This run uses the IHP SG13G2 PDK with a modified .lib file. The gates' delay, capacitance and power values were changed, so the results differ from those of the original IHP SG13G2. The other PDK files (.lef, .gds, wire RC) are unchanged.

File: config.mk
export PLATFORM = ihp-sg13g2
export DESIGN_NAME = p_s
export DESIGN_NICKNAME = d
export VERILOG_FILES = /design/src/rtl/p_s_pkg.sv /design/src/rtl/p_s_fifo.sv /design/src/rtl/p_s.sv
export SDC_FILE = /design/constraint.sdc
export NUM_CORES = 1
export LEC_CHECK = 0
export ABC_AREA = 1
export BUFFER_PORTS_ARGS = -buffer_cell sg13g2_buf_2
export CAP_MARGIN = 20
export CORE_MARGIN = 20
export CORE_UTILIZATION = 40
export DETAILED_ROUTE_END_ITERATION = 16
export GPL_TIMING_DRIVEN = 1
export LIB_FILES = /design/modified/sg13g2_stdcell_typ_1p20V_25C.lib
export SYNTH_ARGS = -nofsm -noshare
export SYNTH_HDL_FRONTEND = slang
export SYNTH_HIERARCHICAL = 1
export SYNTH_SLANG_ARGS = --single-unit
File: constraint.sdc
create_clock -name clk -period 2.4 [get_ports clk]
set_input_delay 0.72 -clock clk [delete_from_list [all_inputs] [get_ports clk]]
set_output_delay 0.72 -clock clk [all_outputs]
set_load 0.005 [all_outputs]
File: src/rtl/p_s_pkg.sv
// Shared constants and state encoding for the p_s parallel-to-serial stage.
package p_s_pkg;
    localparam int WORD_W     = 34;
    localparam int NUM_WORDS  = 4;
    localparam int GROUP_W    = WORD_W * NUM_WORDS;
    localparam int FIFO_DEPTH = 2;
    localparam int WCNT_W     = $clog2(NUM_WORDS);

    typedef enum logic {
        IDLE  = 1'b0,
        SHIFT = 1'b1
    } state_e;
endpackage

File: src/rtl/p_s_fifo.sv
// Group-wide synchronous FIFO holding groups waiting for the serializer.
module p_s_fifo
    import p_s_pkg::*;
#(
    parameter int W     = GROUP_W,
    parameter int DEPTH = FIFO_DEPTH
) (
    input  logic                     clk_i,
    input  logic                     rst_i,
    input  logic                     push_i,
    input  logic                     pop_i,
    input  logic [W-1:0]             din_i,
    output logic [W-1:0]             dout_o,
    output logic                     full_o,
    output logic                     empty_o,
    output logic [$clog2(DEPTH):0]   count_o
);
    localparam int PTR_W = $clog2(DEPTH);
    localparam int CNT_W = PTR_W + 1;
    localparam logic [PTR_W-1:0] PTR_LAST = PTR_W'(DEPTH - 1);

    logic [W-1:0]     mem_q [DEPTH];
    logic [PTR_W-1:0] wr_ptr_q;
    logic [PTR_W-1:0] rd_ptr_q;
    logic [CNT_W-1:0] count_q;

    always_ff @(posedge clk_i) begin
        if (push_i) mem_q[wr_ptr_q] <= din_i;
    end

    // A push into a full FIFO is only issued together with a pop, so count stays put.
    always_ff @(posedge clk_i) begin
        if (rst_i) begin
            wr_ptr_q <= '0;
            rd_ptr_q <= '0;
            count_q  <= '0;
        end else begin
            if (push_i) wr_ptr_q <= (wr_ptr_q == PTR_LAST) ? '0 : wr_ptr_q + PTR_W'(1);
            if (pop_i)  rd_ptr_q <= (rd_ptr_q == PTR_LAST) ? '0 : rd_ptr_q + PTR_W'(1);
            case ({push_i, pop_i})
                2'b10:   count_q <= count_q + CNT_W'(1);
                2'b01:   count_q <= count_q - CNT_W'(1);
                default: count_q <= count_q;
            endcase
        end
    end

    assign dout_o  = mem_q[rd_ptr_q];
    assign full_o  = (count_q == CNT_W'(DEPTH));
    assign empty_o = (count_q == '0);
    assign count_o = count_q;
endmodule

File: src/rtl/p_s.sv
// Parallel-to-serial stage: buffers 136-bit groups from s_p and replays them
// as four 34-bit words over a valid/ready handshake.
module p_s
    import p_s_pkg::*;
#(
    parameter int DEPTH = FIFO_DEPTH
) (
    input  logic               clk,
    input  logic               rst,
    input  logic [GROUP_W-1:0] data_in_1,
    input  logic               p_s_flag_in,
    input  logic               out_ready,
    output logic [WORD_W-1:0]  data_out_1,
    output logic               p_s_valid_out,
    output logic               p_s_last_out,
    output logic               busy_out,
    output logic               overflow_out
);
    localparam int CNT_W = $clog2(DEPTH) + 1;
    localparam logic [WCNT_W-1:0] LAST_IDX   = WCNT_W'(NUM_WORDS - 1);
    localparam logic [WCNT_W-1:0] PENULT_IDX = WCNT_W'(NUM_WORDS - 2);

    state_e             state_q;
    logic [GROUP_W-1:0] shift_q;
    logic [WCNT_W-1:0]  word_cnt_q;
    logic               valid_q;
    logic               last_q;
    logic               busy_q;
    logic               ovf_q;

    logic [GROUP_W-1:0] head;
    logic               full;
    logic               empty;
    logic [CNT_W-1:0]   count;
    logic [CNT_W-1:0]   count_d;
    logic               last_hs;
    logic               pop;
    logic               push;
    logic               shift_d;

    assign last_hs = (state_q == SHIFT) && out_ready && (word_cnt_q == LAST_IDX);
    assign pop     = !rst && !empty && ((state_q == IDLE) || last_hs);
    assign push    = !rst && p_s_flag_in && (!full || pop);
    assign shift_d = (state_q == IDLE) ? !empty : !(last_hs && empty);

    always_comb begin
        count_d = count;
        if (push && !pop)      count_d = count + CNT_W'(1);
        else if (pop && !push) count_d = count - CNT_W'(1);
    end

    p_s_fifo #(
        .W     (GROUP_W),
        .DEPTH (DEPTH)
    ) u_fifo (
        .clk_i   (clk),
        .rst_i   (rst),
        .push_i  (push),
        .pop_i   (pop),
        .din_i   (data_in_1),
        .dout_o  (head),
        .full_o  (full),
        .empty_o (empty),
        .count_o (count)
    );

    // shift_q is cleared whenever no word is presented, so its top word doubles as data_out_1.
    always_ff @(posedge clk) begin
        if (rst) begin
            state_q    <= IDLE;
            shift_q    <= '0;
            word_cnt_q <= '0;
            valid_q    <= 1'b0;
            last_q     <= 1'b0;
            busy_q     <= 1'b0;
            ovf_q      <= 1'b0;
        end else begin
            busy_q <= shift_d || (count_d != '0);
            if (p_s_flag_in && full && !pop) ovf_q <= 1'b1;
            case (state_q)
                IDLE: begin
                    if (!empty) begin
                        state_q    <= SHIFT;
                        shift_q    <= head;
                        word_cnt_q <= '0;
                        valid_q    <= 1'b1;
                        last_q     <= 1'b0;
                    end
                end
                SHIFT: begin
                    if (out_ready) begin
                        if (word_cnt_q == LAST_IDX) begin
                            if (!empty) begin
                                shift_q    <= head;
                                word_cnt_q <= '0;
                                last_q     <= 1'b0;
                            end else begin
                                state_q <= IDLE;
                                shift_q <= '0;
                                valid_q <= 1'b0;
                                last_q  <= 1'b0;
                            end
                        end else begin
                            shift_q    <= shift_q << WORD_W;
                            word_cnt_q <= word_cnt_q + WCNT_W'(1);
                            last_q     <= (word_cnt_q == PENULT_IDX);
                        end
                    end
                end
                default: state_q <= IDLE;
            endcase
        end
    end

    assign data_out_1    = shift_q[GROUP_W-1 -: WORD_W];
    assign p_s_valid_out = valid_q;
    assign p_s_last_out  = last_q;
    assign busy_out      = busy_q;
    assign overflow_out  = ovf_q;
endmodule

File: ihp-sg13g2_excerpts/config.mk
# Excerpt of ihp-sg13g2/config.mk
# A value set with ?= is a default, which the design's own settings replace.
export DONT_USE_CELLS += \
sg13g2_lgcp_1 \
sg13g2_sighold \
sg13g2_slgcp_1 \
sg13g2_dfrbp_2
export CORE_MARGIN ?= 17.5
export PLACE_DENSITY ?= 0.65
export MIN_ROUTING_LAYER    ?= Metal2
export MAX_ROUTING_LAYER    ?= Metal5
File: ihp-sg13g2_excerpts/tech.lef
# Excerpt of ihp-sg13g2/lef/sg13g2_tech.lef
LAYER Metal1
  TYPE ROUTING ;
  DIRECTION HORIZONTAL ;
  PITCH 0.42 ;
  WIDTH 0.16 ;
END Metal1
LAYER Metal2
  TYPE ROUTING ;
  DIRECTION VERTICAL ;
  PITCH 0.48 ;
  WIDTH 0.20 ;
END Metal2
LAYER Metal3
  TYPE ROUTING ;
  DIRECTION HORIZONTAL ;
  PITCH 0.42 ;
  WIDTH 0.20 ;
END Metal3
LAYER Metal4
  TYPE ROUTING ;
  DIRECTION VERTICAL ;
  PITCH 0.48 ;
  WIDTH 0.20 ;
END Metal4
LAYER Metal5
  TYPE ROUTING ;
  DIRECTION HORIZONTAL ;
  PITCH 0.42 ;
  WIDTH 0.20 ;
END Metal5
# Excerpt of ihp-sg13g2/lef/sg13g2_stdcell.lef
SITE CoreSite
  CLASS CORE ;
  SIZE 0.48 BY 3.78 ;
END CoreSite
File: ihp-sg13g2_excerpts/setRC.tcl
# Excerpt of ihp-sg13g2/setRC.tcl
# kohm/um and pF/um, for estimates until the routed wires are extracted.
set_layer_rc -layer Metal2 -resistance 2.53519E-03 -capacitance 1.69121E-04
set_layer_rc -layer Metal3 -resistance 1.54329E-03 -capacitance 1.82832E-04
set_layer_rc -layer Metal4 -resistance 6.31424E-04 -capacitance 1.66454E-04
set_layer_rc -layer Metal5 -resistance 6.84051E-04 -capacitance 8.57431E-05
set_wire_rc -signal -resistance 2.07259E-03 -capacitance 1.73072E-04
set_wire_rc -clock -resistance 2.48603E-03 -capacitance 1.44812E-04
File: ihp-sg13g2_excerpts/modified/cells.lib
/* Modified .lib (not the original IHP SG13G2 values) */
/* An excerpt, not the whole library; the values are the modified ones that the flow read. Cells:
   for some kinds of gate, the type with the most instances after synthesis (run 1). Some cells of
   the worst setup path after layout (run 1) are included. Delay tables are given for some arcs of
   that path, cut to the rows and columns near its slews and loads. Of an arc's conditions, only
   those that set its delay on the path are kept. The other tables are samples, cut to their first
   index points. Everything else is left out. */
/* /design/modified/sg13g2_stdcell_typ_1p20V_25C.lib (modified) */
library (sg13g2_stdcell_typ_1p20V_25C) {
  delay_model : table_lookup;
  capacitive_load_unit (1,pf);
  leakage_power_unit : "1pW";
  time_unit : "1ns";
  voltage_unit : "1V";
  nom_voltage : 1.2;
  power_lut_template (POWER_7x7ds1) {
    variable_1 : input_transition_time;
    variable_2 : total_output_net_capacitance;
  }
  lu_table_template (TIMING_DELAY_7x7ds1) {
    variable_1 : input_net_transition;
    variable_2 : total_output_net_capacitance;
  }
  power_lut_template (passive_POWER_7x1ds1) {
    variable_1 : input_transition_time;
  }
  cell (sg13g2_a21oi_1) {
    area : 9.072;
    cell_leakage_power : 137.372;
    pin (Y) {
      direction : "output";
      function : "!((A1*A2)+B1)";
      max_capacitance : 0.3;
    }
    pin (A1) {
      direction : "input";
      capacitance : 0.0030742;
    }
    pin (A2) {
      direction : "input";
      capacitance : 0.00311048;
    }
    pin (B1) {
      direction : "input";
      capacitance : 0.00293586;
    }
  }
  cell (sg13g2_a21oi_2) {
    area : 14.5152;
    pin (Y) {
      direction : "output";
      function : "!((A1*A2)+B1)";
      max_capacitance : 0.6;
      timing () {
        related_pin : "B1";
        timing_sense : negative_unate;
        timing_type : combinational;
        when : "(A1 * !A2)";
        cell_rise (TIMING_DELAY_7x7ds1) {
          index_1 ("0.0186, 0.0966");
          index_2 ("0.001, 0.0468, 0.078");
          values ( \
            "0.0442191, 0.194918, 0.294505", \
            "0.0726597, 0.233677, 0.333521" \
          );
        }
      }
    }
    pin (A1) {
      direction : "input";
      capacitance : 0.0059293;
    }
    pin (A2) {
      direction : "input";
      capacitance : 0.00620189;
    }
    pin (B1) {
      direction : "input";
      capacitance : 0.00575291;
    }
  }
  cell (sg13g2_buf_1) {
    area : 7.2576;
    cell_leakage_power : 115.833;
    pin (X) {
      direction : "output";
      function : "A";
      max_capacitance : 0.3;
    }
    pin (A) {
      direction : "input";
      capacitance : 0.00248973;
    }
  }
  cell (sg13g2_buf_8) {
    area : 23.5872;
    pin (X) {
      direction : "output";
      function : "A";
      max_capacitance : 2.4;
      timing () {
        related_pin : "A";
        timing_sense : positive_unate;
        timing_type : combinational;
        cell_rise (TIMING_DELAY_7x7ds1) {
          index_1 ("0.0186, 0.0966");
          index_2 ("0.001, 0.1872");
          values ( \
            "0.0620161, 0.142869", \
            "0.103983, 0.186141" \
          );
        }
      }
    }
    pin (A) {
      direction : "input";
      capacitance : 0.00942236;
    }
  }
  cell (sg13g2_dfrbpq_1) {
    area : 48.9888;
    cell_leakage_power : 770.879;
    pin (Q) {
      direction : "output";
      function : "IQ";
      max_capacitance : 0.3;
      timing () {
        related_pin : "CLK";
        timing_sense : non_unate;
        timing_type : rising_edge;
        cell_rise (TIMING_DELAY_7x7ds1) {
          index_1 ("0.0186, 0.0966, 0.174");
          index_2 ("0.039, 0.0648, 0.108");
          values ( \
            "0.280764, 0.356947, 0.483661", \
            "0.321322, 0.397125, 0.523923", \
            "0.348391, 0.424182, 0.550941" \
          );
        }
      }
    }
    pin (CLK) {
      direction : "input";
      capacitance : 0.00282507;
      internal_power () {
        rise_power (passive_POWER_7x1ds1) {
          index_1 ("0.0186, 0.0966, 0.174");
          values ( \
            "0.0149132, 0.0143917, 0.0144273" \
          );
        }
      }
    }
    pin (D) {
      direction : "input";
      capacitance : 0.00144801;
    }
    pin (RESET_B) {
      direction : "input";
      capacitance : 0.00518839;
    }
    ff (IQ,IQN) {
      clear : "RESET_B'";
      clocked_on : "CLK";
      next_state : "D";
    }
  }
  cell (sg13g2_inv_1) {
    area : 5.4432;
    cell_leakage_power : 78.124;
    pin (Y) {
      direction : "output";
      function : "!(A)";
      max_capacitance : 0.3;
    }
    pin (A) {
      direction : "input";
      capacitance : 0.00364166;
    }
  }
  cell (sg13g2_inv_8) {
    area : 18.144;
    pin (Y) {
      direction : "output";
      function : "!(A)";
      max_capacitance : 2.4;
      timing () {
        related_pin : "A";
        timing_sense : negative_unate;
        timing_type : combinational;
        cell_fall (TIMING_DELAY_7x7ds1) {
          index_1 ("0.174, 0.3294");
          index_2 ("0.001, 0.1872");
          values ( \
            "0.0662107, 0.259633", \
            "0.0824588, 0.346467" \
          );
        }
      }
    }
    pin (A) {
      direction : "input";
      capacitance : 0.0285124;
    }
  }
  cell (sg13g2_mux2_1) {
    area : 18.144;
    cell_leakage_power : 211.852;
    pin (X) {
      direction : "output";
      function : "(!S*A0)+(S*A1)";
      max_capacitance : 0.3;
      timing () {
        related_pin : "A0";
        timing_sense : positive_unate;
        timing_type : combinational;
        cell_rise (TIMING_DELAY_7x7ds1) {
          index_1 ("0.0186, 0.0966");
          index_2 ("0.001, 0.0234");
          values ( \
            "0.125975, 0.238582", \
            "0.182603, 0.295741" \
          );
        }
      }
    }
    pin (A0) {
      direction : "input";
      capacitance : 0.00294738;
    }
    pin (A1) {
      direction : "input";
      capacitance : 0.00305769;
    }
    pin (S) {
      direction : "input";
      capacitance : 0.00535333;
    }
  }
  cell (sg13g2_nand2_1) {
    area : 7.2576;
    cell_leakage_power : 70.6837;
    pin (Y) {
      direction : "output";
      function : "!(A*B)";
      max_capacitance : 0.3;
      internal_power () {
        related_pin : "B";
        rise_power (POWER_7x7ds1) {
          index_1 ("0.0186, 0.0966");
          index_2 ("0.001, 0.0234, 0.039");
          values ( \
            "0.00226342, 0.00243461, 0.00240597", \
            "0.00208641, 0.00227666, 0.00228269" \
          );
        }
      }
    }
    pin (A) {
      direction : "input";
      capacitance : 0.00282821;
    }
    pin (B) {
      direction : "input";
      capacitance : 0.00291856;
    }
  }
  cell (sg13g2_nand3_1) {
    area : 9.072;
    pin (Y) {
      direction : "output";
      function : "!(A*B*C)";
      max_capacitance : 0.3;
      timing () {
        related_pin : "A";
        timing_sense : negative_unate;
        timing_type : combinational;
        cell_rise (TIMING_DELAY_7x7ds1) {
          index_1 ("0.0186, 0.0966, 0.174");
          index_2 ("0.001, 0.0234");
          values ( \
            "0.0299738, 0.104583", \
            "0.0576742, 0.154871", \
            "0.0714197, 0.194832" \
          );
        }
      }
    }
    pin (A) {
      direction : "input";
      capacitance : 0.00282217;
    }
    pin (B) {
      direction : "input";
      capacitance : 0.0029493;
    }
    pin (C) {
      direction : "input";
      capacitance : 0.00291959;
    }
  }
  cell (sg13g2_nor2_1) {
    area : 7.2576;
    cell_leakage_power : 123.556;
    pin (Y) {
      direction : "output";
      function : "!(A+B)";
      max_capacitance : 0.3;
      timing () {
        related_pin : "A";
        timing_sense : negative_unate;
        timing_type : combinational;
        cell_rise (TIMING_DELAY_7x7ds1) {
          index_1 ("0.0186, 0.0966, 0.174");
          index_2 ("0.001, 0.0234, 0.039");
          values ( \
            "0.0658582, 0.27148, 0.412433", \
            "0.103009, 0.320343, 0.46177", \
            "0.123195, 0.362978, 0.506209" \
          );
        }
      }
    }
    pin (A) {
      direction : "input";
      capacitance : 0.00349678;
    }
    pin (B) {
      direction : "input";
      capacitance : 0.00335692;
    }
  }
  cell (sg13g2_o21ai_1) {
    area : 9.072;
    cell_leakage_power : 153.234;
    pin (Y) {
      direction : "output";
      function : "!((A1+A2)*B1)";
      max_capacitance : 0.3;
      timing () {
        related_pin : "B1";
        timing_sense : negative_unate;
        timing_type : combinational;
        when : "(!A1 * A2)";
        cell_rise (TIMING_DELAY_7x7ds1) {
          index_1 ("0.0186, 0.0966, 0.174");
          index_2 ("0.001, 0.0234");
          values ( \
            "0.0332884, 0.131906", \
            "0.0634898, 0.187015", \
            "0.0793906, 0.232982" \
          );
        }
      }
      internal_power () {
        related_pin : "B1";
        rise_power (POWER_7x7ds1) {
          index_1 ("0.0186, 0.0966");
          index_2 ("0.001, 0.0234, 0.039");
          values ( \
            "0.00257195, 0.00335189, 0.00334031", \
            "0.00233903, 0.00299344, 0.00305262" \
          );
        }
      }
    }
    pin (A1) {
      direction : "input";
      capacitance : 0.00458531;
    }
    pin (A2) {
      direction : "input";
      capacitance : 0.00454322;
    }
    pin (B1) {
      direction : "input";
      capacitance : 0.0043651;
    }
  }
  cell (sg13g2_tiehi) {
    area : 7.2576;
    cell_leakage_power : 45.8722;
    pin (L_HI) {
      direction : "output";
      function : "1";
    }
  }
}
# results with the modified .lib
======== Yosys cells after proc, flatten, opt, wreduce, memory -nomap -nowiden ========
Memories as Yosys holds them, arrays and structs flattened. A register that Yosys moved wholly into a read port is not among the register bits.
Cells that the tools add are included.
word-level totals
  register bits ........................... 147
  output and inout bits ................... 38
  memories kept ........................... 1
  RAM bits ................................ 272
  input bits .............................. 140
memories
  memory        depth  bits a word  read ports  clocked after memory_dff  write ports  RTL line        RTL
  u_fifo.mem_q  2      136          1           1                         1            p_s_fifo.sv:22  logic [W-1:0] mem_q [DEPTH];
cells by class
  add/subtract/negate cells ............... 5
  equality and inequality tests ........... 9
  bitwise operators ....................... 1
  reductions and logical operators ........ 25
  mux-type cells .......................... 32
operator list
  operator                                                                number
  136-bit two-way mux                                                     4
  136-bit case mux with 2 select lines                                    1
  1-bit two-way mux                                                       17
  1-bit logical AND                                                       11
  2-bit two-way mux                                                       5
  2-bit equality test (second input constant)                             4
  2-bit case mux with 2 select lines                                      2
  1-bit logical NOT                                                       6
  1-bit case mux with 2 select lines                                      3
  2-bit by 1-bit adder with 2-bit output (second input constant)          2
  2-bit by 1-bit != test with 1-bit output (second input constant)        2
  2-bit != test (second input constant)                                   2
  4-bit AND reduction                                                     1
  2-bit nonzero test                                                      2
  1-bit logical OR                                                        3
  1-bit adder (second input constant)                                     2
  2-bit by 1-bit equality test with 1-bit output (second input constant)  1
  2-bit logical NOT                                                       1
  2-bit AND reduction                                                     1
  2-bit by 1-bit subtractor with 2-bit output (second input constant)     1
  1-bit NOT                                                               1

======== Longest topological paths before layout ========
Gate-level depths: netlist (run 1).
  depth after elaboration ................. 12
  depth in mapped cells ................... 12
  depth with buffers taken out ............ 11

======== Cells and area by module ========
The synthesis (run 1) kept the hierarchy.
modules (own cells, without submodules)
  module    cells an instance  sequential area each (µm²)  area each (µm²)  times used
  p_s_fifo  1196               13569.9                     22507.6          1
  p_s       813                7005.4                      12802.4          1

======== Least setup slack after synthesis (run 1) ========
No wires, ideal clock.
  path type ............................... input -> register
  from .................................... input port rst
  to ...................................... memory u_fifo/mem_q[1][10] (netlist bit)
  data arrival time ....................... 1.900 ns
  setup time .............................. 0.143 ns
  path buffers ............................ 4
  setup slack ............................. 0.357 ns
  required time ........................... 2.257 ns
  cell stages on the path ................. 9
  path through ............................ buf_4 nor2_2 nand3_1 a21oi_1 nand2_1 buf_2 buf_8 buf_2 o21ai_1
on the way
  cells in the longest elaborated chain, start to end .. 7
  elaborated cells on any way between the ends .. 8
  those cells by class .................... 2 x mux; 6 x reduce/logical
ends and longest elaborated chain
  element                                    RTL line              RTL
  start, declared                            p_s.sv:9              input logic rst,
  1-bit logical NOT *                        p_s.sv:42, p_s.sv:43
  1-bit logical AND (2 in a row)             p_s.sv:42             assign pop = !rst && !empty && ((state_q == IDLE) || last_hs);
  1-bit logical OR                           p_s.sv:43             assign push = !rst && p_s_flag_in && (!full || pop);
  1-bit logical AND *                        p_s.sv:43
  via push                                   p_s.sv:38             logic push;
  1-bit two-way mux *                        p_s_fifo.sv:28        if (push_i) mem_q[wr_ptr_q] <= din_i;
  1-bit two-way mux (not written as such) *  p_s_fifo.sv:28
  end, declared                              p_s_fifo.sv:22
Mark *: on every way through the listed nets, which the timed path passes. The rest lies on a longest branch.

======== Worst setup path after layout (run 1) ========
  from .................................... register state_q
  to ...................................... memory u_fifo/mem_q[1][15] (netlist bit)
on the way
  cells in the longest elaborated chain, start to end .. 8
  elaborated cells on any way between the ends .. 9
  those cells by class .................... 2 x mux; 1 x bitwise; 6 x reduce/logical
ends and longest elaborated chain
  element                                    RTL line        RTL
  start, declared                            p_s.sv:23       state_e state_q;
  start signal, assigned                     p_s.sv:70       state_q <= IDLE;
  start signal, assigned                     p_s.sv:83       state_q <= SHIFT;
  start signal, assigned                     p_s.sv:98       state_q <= IDLE;
  1-bit logical AND (2 in a row)             p_s.sv:41       assign last_hs = (state_q == SHIFT) && out_ready && (word_cnt_q == LAST_IDX);
  1-bit logical OR *                         p_s.sv:42
  1-bit logical AND *                        p_s.sv:42
  1-bit logical OR *                         p_s.sv:43
  1-bit logical AND *                        p_s.sv:43
  via push                                   p_s.sv:38
  1-bit two-way mux *                        p_s_fifo.sv:28
  1-bit two-way mux (not written as such) *  p_s_fifo.sv:28
Marks and branches as above.

======== Cells and area after synthesis (run 1), for the excerpt's cell types ========
cells by type
  cell type                      number  area of all instances (µm²)
  nand2_1                        429     3113.5
  dfrbpq_1                       420     20575.3
  o21ai_1                        413     3746.7
  a21oi_1                        251     2277.1
  inv_1                          147     800.2
  mux2_1                         136     2467.6
  buf_1                          69      500.8
  buf_8                          23      542.5
  nand3_1                        7       63.5
  nor2_1                         6       43.5
  inv_8                          2       36.3
  tiehi                          2       14.5
  a21oi_2                        1       14.5
  types not in the excerpt (10)  103     1114.0
  total                          2009    35310.0

======== Worst setup path after layout (run 1), arc by arc ========
Extracted parasitics: loads include the wires, and delays are computed at the effective capacitance, not at the whole load.
launch
  path type ............................... register -> register
  clock arrival at the launching flip-flop .. 0.3339 ns
arc by arc
  cell type  arc     transitions  input wire delay (ns)  input transition (ns)  fanout  output load (pF)  arc delay (ns)
  dfrbpq_1   CLK->Q  rise->rise   0.0000                 0.0287                 5       0.0473            0.3100
  inv_8      A->Y    rise->fall   0.0008                 0.2081                 4       0.0245            0.0961
  a21oi_2    B1->Y   fall->rise   0.0001                 0.0711                 4       0.0445            0.2127
  inv_8      A->Y    rise->fall   0.0005                 0.2268                 3       0.0104            0.0827
  nand3_1    A->Y    fall->rise   0.0001                 0.0646                 2       0.0083            0.0749
  a21oi_1    A1->Y   rise->fall   0.0001                 0.0728                 3       0.0138            0.1309
  nand2_1    B->Y    fall->rise   0.0002                 0.1290                 3       0.0136            0.1268
  buf_4      A->X    rise->rise   0.0001                 0.0989                 8       0.0615            0.1795
  buf_8      A->X    rise->rise   0.0031                 0.0865                 2       0.0135            0.1040
  buf_1      A->X    rise->rise   0.0000                 0.0260                 8       0.0424            0.1897
  buf_1      A->X    rise->rise   0.0006                 0.1973                 8       0.0452            0.2619
  nand2_1    A->Y    rise->fall   0.0010                 0.2104                 1       0.0050            0.1121
  o21ai_1    B1->Y   fall->rise   0.0000                 0.0825                 1       0.0054            0.0813
at the end point
  data arrival time ....................... 2.3032 ns
  required time ........................... 2.5750 ns
  setup slack ............................. 0.2719 ns

# results with the modified .lib
==> results of run 1 <==
==> metal layers <==
| layer | part of all wire (%) | GRT usage (%) | vias up | wire length [um] |
|---|---|---|---|---|
| Metal5 | 0.013 | 0 | - | 10 |
| Metal4 | 2.3 | 0.0299 | 4 | 1730 |
| Metal3 | 44 | 13.6 | 254 | 32800 |
| Metal2 | 54 | 21.0 | 6828 | 39900 |
| Metal1 | - | - | 8070 | - |
==> stage by stage <==
stage / cell area [um^2] / total power [mW] / hold WS, ns
after detailed placement: 40200 / 20.6 / 0.323
after CTS: 43100 / 28.4 / 0.332
after global placement: 40200 / 20.5 / 0.317
after floorplan: 38300 / 19.4 / 0.306
after global routing: 43100 / 29.2 / 0.342
final: 43100 / 28.3 / 0.328
==> worst max-delay path by stage <==
stage / start / endpoint / slack, ns
5_1_grt: state_q / u_fifo/mem_q[1][56] / 0.07
3_3_place_gp: rst / u_fifo/mem_q[1][2] / 0.16
6_report: state_q / u_fifo/mem_q[1][15] / 0.27
2_1_floorplan: rst / u_fifo/mem_q[1][10] / 0.36
4_1_cts: u_fifo/count_o[0] / shift_q[11] / 0.22
3_5_place_dp: rst / u_fifo/mem_q[1][15] / -0.04
==> timing repair <==
action	4_1_cts	5_1_grt
endpoints found under the setup margin	0	7
hold buffers	0	0
setup buffers	0	0
resized for setup	0	2
==> cell usage in the layout (no fill, tap or decap), drive strengths merged <==
cell,synthesis,routed
dfrbpq,420,420
tiehi,2,420
buf,183,511
nand3,7,7
nand4,1,1
nor2b,1,1
inv,152,153
mux2,136,136
nand2b,2,2
a21oi,252,252
nor2,7,7
nand2,432,432
o21ai,413,413
a21o,1,1
==> kinds of logic (layout without fill, tap and decap cells) <==
| kind of cell | count (synthesis) | in the layout | share of synthesized area [%] |
|---|---|---|---|
| and+or+nand+nor | 450 | 450 | 9.35 |
| other | 2 | 420 | 0.0411 |
| muxes | 136 | 136 | 6.99 |
| buffers and inverters | 335 | 664 | 8.21 |
| DFF | 420 | 420 | 58.3 |
| AOI/OAI and AO/OA | 666 | 666 | 17.1 |
==> state kept, by name, summed over array words and instances (netlist names), named ones only <==
signal and flops:
p_s_last_out 1, overflow_out 1, u_fifo/count_o 2, p_s_valid_out 1
shift_q 136, state_q 1, u_fifo/wr_ptr_q 1, busy_out 1
word_cnt_q 2, u_fifo/rd_ptr_q 1, u_fifo/mem_q 272
==> cell type report <==
type / instances / area [um^2]
fill: 4933 / 43200
tie: 420 / 3050
sequential: 420 / 20600
inverter: 152 / 864
timing repair buffer: 446 / 3880
clock inverter: 1 / 10.9
clock buffer: 65 / 2950
multi-input combinational: 1252 / 11800
==> critical path, cell delays in order (launching register included) <==
cell and delay [ns]:
dfrbpq_1 0.31, inv_8 0.10, a21oi_2 0.21, inv_8 0.08
nand3_1 0.07, a21oi_1 0.13, nand2_1 0.13, buf_4 0.18
buf_8 0.10, buf_1 0.19, buf_1 0.26, nand2_1 0.11
o21ai_1 0.08
==> power by group through the flow <==
| stage | registers (mW) | clock network [mW] | logic, mW |
|---|---|---|---|
| after floorplan | 16.6 | 0 | 2.80 |
| after global placement | 16.9 | 0 | 3.64 |
| after detailed placement | 16.9 | 0 | 3.72 |
| after CTS | 16.8 | 7.84 | 3.76 |
| after global routing | 16.9 | 8.09 | 4.17 |
| final | 16.8 | 7.78 | 3.73 |
==> out/summary.txt, run 1 <==
Clk slew on worst S/H paths: 0.03 ns
CTS tree: done
First-pass GRT wire length: 112000 um
Comb pwr share: 13.2%
Final hold violations: 0
R2R Path Start: state_q
Max Cap Viol: 0
Cell count of the worst hold path: 2
CTS Buf Count: 62
DP HPWL: 59900 um
Final core occ: 50.0%
Vias per cell: 5.50
R2R setup slack: 0.27 ns
Placed cell count: 2690
Internal: 23.4 mW
Final Wtd Congestion: 0.515
Final slew viol count: 0
Die Span Y: 337 um
Setup Viol. Count Final: 0
Vias in the first global route: 15.9k
I/O Buffers: 177
Seq/Total Area, Yosys: 58.3%
Synth Flop Type: dfrbpq_1
Status: finished, final reports clean
WS Path Type: reg -> reg
Min cycle time layout: 2.13 ns
Drc violations: 0
Max-fanout violation count: 0
Synth Warn #: 4
Antenna viol nets, final: 0
Required time of the critical path: 2.58 ns
Crit start category: flip-flop
Slew HR: 76.7%
Pleak: 2560 nW
Worst vdd ir: 13.6 mV
RSZ-0062 raised after global routing: false
Initial drt markers: 624
Clock Sinks: 420
Number of H-tree levels: 3
Crit path arrival time: 2.30 ns
Clock root buffer: buf_16
Nets: 2894
Worst-skew pair later-pin latency: 0.34 ns
Setup TNS: 0 ns
Worst hold endpoint: u_fifo/mem_q[0][22]
Setup WS pre-CTS: -0.0353 ns
Final worst-path setup slack: 0.272 ns
Full die area: 0.114 mm^2
Starting Density: 40.9%
Reg2reg end: u_fifo/mem_q[1][15]
Final worst-path cycle share: 88.7%
Min-delay src: u_fifo/mem_q[0][22]
Drt wl/cell: 27.0 um
Yosys reg bits: 420
Worst hold-check path type: reg -> reg
Max Fclk: 470 MHz
Worst clock skew: 0.00666 ns
Vias: 15.2k
Grt ovf: 0
Yosys cell types: 23
Core Area: 0.0863 mm^2
Top area cells in the synthesized netlist: dfrbpq_1 58%, o21ai_1 11%, nand2_1 8.8%
Largest net degree at the start of global routing: 9
Synthesized area per cell: 17.6 um^2
Die Wd: 337 um
N_diodes: 0
Synth area leader: dfrbpq_1
Netlist Area Pre-Place: 0.0353 mm^2
Pwr dens: 656 mW/mm^2
Net load switching power: 4.95 mW
CP Max Fanout: 8
Row Count: 77
All-Layer GR Usage: 8.47%
Power share of the sequential group: 59.3%
Synth top area share: 58.3%
Post-synth top cells: 429 x nand2_1, 420 x dfrbpq_1, 413 x o21ai_1
Switch share: 17.5%
Initial antenna violation count: 0
CP Capture Type: flip-flop
DRT Pass-1 Iters: 5
Syn Inst Count: 2009
Final wirelength: 74400 um
I/O Pins: 178
Final Non-Filler Cells: 2756
Share of cells above drive strength 1: 10.8%
Most common cell in the netlist: nand2_1
CTS Buffer Depth: 3
R2R cell count: 12
N_taps: 0
Layout Area Growth over Synthesis: 22.2%
Clk pwr share: 27.5%
Slew @ Worst Pin: 0.585 ns
Note: power is estimated with default switching activity, not from simulation.
==> run 2: changes to the inputs <==
- CELL_PAD_IN_SITES_DETAIL_PLACEMENT: unset -> 1
- CELL_PAD_IN_SITES_GLOBAL_PLACEMENT: unset -> 2
- PLACE_DENSITY_LB_ADDON: unset -> 0.1
# results with the modified .lib
==> run 2 against run 1 <==
Die area is the same. Worst setup slack worse by 0.015 ns. Flip-flop and latch count unchanged. Maximum frequency fell by 0.72%. Register-to-register slack lost 0.02 ns. Total power rose by 0.65%. Critical path depth is 1 lower. Critical path type unchanged. Critical endpoint is now u_fifo/mem_q[1][7]. Largest power group unchanged. Highest routed layer is now Metal4.
==> out/summary.txt, run 2 (same netlist as run 1, synthesis figures left out) <==
Vias: 14.8k (-2.2%)
R2R Path Start: state_q
Commonest non-fill, non-tap cell in the layout: nand2_1
Die Span Y: 337 um (unchanged)
Drc violations: 0 (unchanged)
Setup TNS: 0 ns (unchanged)
Clock root buffer: buf_16
Design Power: 28.5 mW (+0.65%)
CTS tree: done
Slew @ Worst Pin: 0.601 ns (+0.0162 ns)
R2R setup slack: 0.26 ns (-0.02 ns)
Vias per cell: 5.38 (-2.1%)
Nets: 2892 (-0.069%)
First-pass GRT wire length: 118000 um (+5.6%)
Reg2reg end: u_fifo/mem_q[1][7]
Hold_buf cts: 0 (unchanged)
Core Area: 0.0863 mm^2 (unchanged)
N_diodes: 0 (unchanged)
Grt ovf: 0 (unchanged)
GRT Metal4 Usage: 0% (-0.030 points)
Setup Viol. Count Final: 0 (unchanged)
Final worst-path setup slack: 0.256 ns (-0.0155 ns)
Die Wd: 337 um (unchanged)
Required time of the critical path: 2.58 ns (about the same)
CP peak stage delay: 0.33 ns (+0.02 ns)
Antenna viol nets, final: 0 (unchanged)
All-Layer GR Usage: 8.98% (+0.51 points)
Max-fanout violation count: 0 (unchanged)
Final Wtd Congestion: 0.505 (-2.0%)
Setup WS pre-CTS: 0.0505 ns (+0.0858 ns)
Max Fclk: 467 MHz (-0.72%)
Initial antenna violation count: 0 (unchanged)
Clock Sinks: 420 (unchanged)
Final hold violations: 0 (unchanged)
Min cycle time layout: 2.14 ns (+0.0155 ns)
Layout Area Growth over Synthesis: 22.3% (about the same)
Clk slew on worst S/H paths: 0.03 ns (about the same)
Grt Metal2 use: 21.1% (+0.060 points)
Worst hold-check path type: reg -> reg
Slew HR: 76.0% (-0.65 points)
Placed cell area: 0.0402 mm^2 (+0.11%)
Largest net degree at the start of global routing: 9 (unchanged)
CP Buf/Inv Count: 5 (-1)
Number of H-tree levels: 3 (unchanged)
I/O Buffers: 177 (unchanged)
CP Max Fanout: 8 (unchanged)
Starting Density: 40.9% (unchanged)
Final Non-Filler Cells: 2754 (-0.073%)
DP HPWL: 63500 um (+6.0%)
Biggest register: u_fifo/mem_q
Share of cells above drive strength 1: 11.2% (+0.33 points)
Post-CTS setup buffer count: 0 (unchanged)
Worst vdd ir: 17.7 mV (+30%)
CTS Buf Count: 62 (unchanged)
Crit path arrival time: 2.33 ns (+0.03 ns)
Full die area: 0.114 mm^2 (unchanged)
Crit path cell chain: inv_8 > a21oi_2 > inv_8 > nand3_1 > a21oi_1 > nand2_1 > buf_4 > buf_4 > buf_1 > nand2_1 > o21ai_1
Max Cap Viol: 0 (unchanged)
I/O Pins: 178 (unchanged)
Final slew viol count: 0 (unchanged)
Vias in the first global route: 16.6k (+4.4%)
Most frequent cells in the layout: 429 x nand2_1, 420 x dfrbpq_1, 420 x tiehi
Drt wl/cell: 28.4 um (+5.3%)
Family with the most delay on the worst path: buffers and inverters
Worst hold slack: 0.329 ns (+0.00129 ns)
Post-CTS sizing: 0 (unchanged)
Final core occ: 50.0% (about the same)
Pwr dens: 660 mW/mm^2 (+0.56%)
N_taps: 0 (unchanged)
Slowest-stage cell, CP: dfrbpq_1
Metal3 Use GR: 15.4% (+1.8 points)
DRT Pass-1 Iters: 4 (-1)
Worst clock skew: 0.00727 ns (+0.000608 ns)
Initial drt markers: 486 (-22%)
Largest register FFs: 272 (unchanged)
Row Count: 77 (unchanged)
Layer with the highest usage: Metal2
Final wirelength: 78300 um (+5.2%)
RSZ-0062 raised after global routing: false
R2R cell count: 11 (-1)
Final worst-path cycle share: 89.3% (+0.64 points)
WS Path Type: reg -> reg
Cell count of the worst hold path: 2 (unchanged)
Placed cell count: 2688 (-0.074%)
Min-delay src: u_fifo/mem_q[1][135]
CP Capture Type: flip-flop
Crit start category: flip-flop
Worst-skew pair later-pin latency: 0.34 ns (about the same)
Pleak: 2370 nW (-7.4%)
Status: finished, final reports clean
Largest registers: u_fifo/mem_q (272), shift_q (136)
CTS Buffer Depth: 3 (unchanged)
Fin area: 0.0432 mm^2 (about the same)
Fill count: 5782 (+17%)
Worst hold endpoint: u_fifo/mem_q[1][135]
==> run 2: how the worst max path moves through the flow <==
stage | startpoint | end | slack (ns) | cells after the start
after global placement | rst | u_fifo/mem_q[1][76] | 0.10 | 9
after floorplan | rst | u_fifo/mem_q[1][10] | 0.36 | 9
after CTS | state_q | u_fifo/mem_q[1][7] | 0.18 | 11
after detailed placement | out_ready | u_fifo/mem_q[1][7] | 0.05 | 10
final | state_q | u_fifo/mem_q[1][7] | 0.26 | 11
after global routing | state_q | u_fifo/mem_q[1][7] | 0.02 | 11
==> run 2: per-layer routing <==
metal	routed length, um	up-vias
Metal5	0	-
Metal3	36600	68
Metal4	566	0
Metal2	41200	6695
Metal1	-	8064
==> run 2: layout make-up <==
| cell class | count | area (um^2) | share of cell area (%) |
|---|---|---|---|
| clock buffers | 65 | 2950 | 6.83 |
| tie cells | 420 | 3050 | 7.06 |
| inverters | 152 | 862 | 2.00 |
| flip-flops and latches | 420 | 20600 | 47.6 |
| multi-input cells | 1252 | 11800 | 27.4 |
| clock inverters | 1 | 10.9 | 0.0252 |
| repair buffers | 444 | 3920 | 9.08 |
==> run 2: worst reg2reg max path: cells and delay by family (launching register included) <==
family	cells	stage delay [ns]
flops	1	0.33
buf+inv	5	0.75
simple gates	3	0.37
compound gates	3	0.53
==> run 2: where the power goes <==
part / internal (mW) / total [mW] / switching [mW]
sequential: 16.1 / 16.8 / 0.718
combinational: 1.79 / 3.91 / 2.12
clock: 5.62 / 7.81 / 2.19
==> run 3: changes to the inputs <==
- CAP_MARGIN: 20 -> 40
- CTS_BUF_LIST: unset -> sg13g2_buf_8
# results with the modified .lib
==> run 3 against run 2 <==
Worst setup slack improved by 0.0070 ns. Critical path type unchanged. Critical endpoint is now shift_q[98]. Clock-buffer cell count unchanged. Sequential share of layout area increased by 1.6 points. Cell area decreased by 3.2%. Die area did not move. Hold slack better by 0.0021 ns. Critical path depth shrank 1.
==> out/summary.txt, run 3 (same netlist as run 1, synthesis figures left out) <==
Worst-skew pair later-pin latency: 0.39 ns (+0.05 ns)
Antenna viol nets, final: 0 (unchanged)
WS Path Type: reg -> reg
Die Wd: 337 um (unchanged)
DRT Pass-1 Iters: 4 (unchanged)
Pleak: 2390 nW (+0.98%)
Final Wtd Congestion: 0.505 (unchanged)
Design Power: 25.3 mW (-11%)
I/O Buffers: 177 (unchanged)
Slew @ Worst Pin: 0.598 ns (-0.00299 ns)
Vias per cell: 5.38 (about the same)
All-Layer GR Usage: 8.95% (-0.032 points)
Required time of the critical path: 2.64 ns (+0.06 ns)
CTS tree: done
Hold_buf cts: 0 (unchanged)
Setup TNS: 0 ns (unchanged)
Worst clock skew: 0.0180 ns (+0.0107 ns)
Largest net degree at the start of global routing: 9 (unchanged)
Max Cap Viol: 0 (unchanged)
Most frequent cells in the layout: 429 x nand2_1, 420 x dfrbpq_1, 420 x tiehi
Full die area: 0.114 mm^2 (unchanged)
Biggest register: u_fifo/mem_q
Slew HR: 76.1% (+0.12 points)
Final core occ: 48.4% (-1.6 points)
N_taps: 0 (unchanged)
Crit path cell chain: nor2_1 > inv_1 > nand2_1 > nand2_2 > buf_2 > buf_1 > buf_1 > buf_1 > o21ai_1 > a21oi_1
RSZ-0062 raised after global routing: false
Vias in the first global route: 16.5k (-0.34%)
N_diodes: 0 (unchanged)
CP Buf/Inv Count: 5 (unchanged)
CP most frequent cell: buf_1
Clock Sinks: 420 (unchanged)
Worst vdd ir: 13.1 mV (-26%)
Crit path arrival time: 2.38 ns (+0.05 ns)
Number of H-tree levels: 3 (unchanged)
Final hold violations: 0 (unchanged)
Max-fanout violation count: 0 (unchanged)
Grt ovf: 0 (unchanged)
Largest register FFs: 272 (unchanged)
CTS Buffer Depth: 3 (unchanged)
Status: finished, final reports clean
Vias: 14.8k (+0.0067%)
Final slew viol count: 0 (unchanged)
Clock root buffer: buf_8
DP HPWL: 63500 um (unchanged)
CP Max Fanout: 8 (unchanged)
Crit start category: flip-flop
Starting Density: 40.9% (unchanged)
CTS Buf Count: 62 (unchanged)
Family with the most delay on the worst path: buffers and inverters
Die Span Y: 337 um (unchanged)
Min cycle time layout: 2.14 ns (-0.00699 ns)
CP Capture Type: flip-flop
Initial drt markers: 520 (+7.0%)
Worst hold-check path type: reg -> reg
Layout Area Growth over Synthesis: 18.4%
I/O Pins: 178 (unchanged)
Nets: 2894 (+0.069%)
Setup Viol. Count Final: 0 (unchanged)
Final worst-path cycle share: 89.0% (-0.29 points)
Fin area: 0.0418 mm^2 (-3.2%)
First-pass GRT wire length: 118000 um (-0.42%)
Area occupied by multi-input gates: 0.0118 mm^2 (unchanged)
Fill count: 5893 (+1.9%)
Drc violations: 0 (unchanged)
Final wirelength: 78200 um (-0.15%)
Placed cell area: 0.0402 mm^2 (unchanged)
Largest registers: u_fifo/mem_q (272), shift_q (136)
Commonest non-fill, non-tap cell in the layout: nand2_1
Share of cells above drive strength 1: 11.2% (+0.028 points)
Pwr dens: 606 mW/mm^2 (-8.2%)
Max Fclk: 468 MHz (+0.33%)
Row Count: 77 (unchanged)
Clk slew on worst S/H paths: 0.04 ns (about the same)
Drt wl/cell: 28.4 um (-0.22%)
Seq. cell area: 0.0206 mm^2 (unchanged)
CP peak stage delay: 0.28 ns (-0.05 ns)
Initial antenna violation count: 0 (unchanged)
Slowest-stage cell, CP: nor2_1
Core Area: 0.0863 mm^2 (unchanged)
==> run 3: changes by cell type in the layout (fill, tap and decap cells not counted) <==
cell	before	now
buf_1	212	213
buf_8	16	82
buf_16	65	0
==> run 3: repair_timing <==
action	CTS	global route
setup buffers	0	2
endpoints found under the setup margin	0	1
hold endpoints to repair	0	0
resized for setup	0	0
==> run 3: stage by stage <==
stage | std cells | setup slack [ns] | hold slack [ns]
after floorplan | 2427 | 0.357 | 0.306
after global placement | 2686 | 0.103 | 0.318
after detailed placement | 2688 | 0.0505 | 0.323
after CTS | 2754 | 0.174 | 0.335
after global routing | 2756 | 0.0444 | 0.351
final | 2756 | 0.263 | 0.331
==> run 3: worst paths after layout <==
| check | start | to | slack, ns | cells past startpoint |
|---|---|---|---|---|
| hold / removal | u_fifo/mem_q[1][135] | u_fifo/mem_q[1][135] | 0.33 | 2 |
| setup / recovery | u_fifo/count_o[0] | shift_q[98] | 0.26 | 10 |
| setup reg to reg | u_fifo/count_o[0] | shift_q[98] | 0.26 | 10 |
| hold reg to reg | u_fifo/mem_q[1][135] | u_fifo/mem_q[1][135] | 0.33 | 2 |
==> run 3: power by group <==
part	switching [mW]	internal, mW
Clock	1.82	2.85
Sequential	0.718	16.0
Combinational	2.11	1.80
==> run 3: per-layer routing <==
metal	GRT usage (%)	up-vias	share of wire, %	routed length, um
Metal1	-	8067	-	-
Metal2	20.9	6688	52	40900
Metal3	15.4	73	47	36500
Metal4	0	0	0.98	769
Metal5	0	-	0	0
==> run 3: worst min-delay path: stages, from the launching register on <==
cell	delay, ns
dfrbpq_1	0.19
nand2_1	0.05
o21ai_1	0.05
==> run 3: area by class of cell <==
type | instances | share of cell area [%]
inverters | 152 | 2.06
multi-input cells | 1252 | 28.3
flip-flops and latches | 420 | 49.2
clock buffers | 65 | 3.67
repair buffers | 446 | 9.45
tie cells | 420 | 7.29
clock inverters | 1 | 0.0260
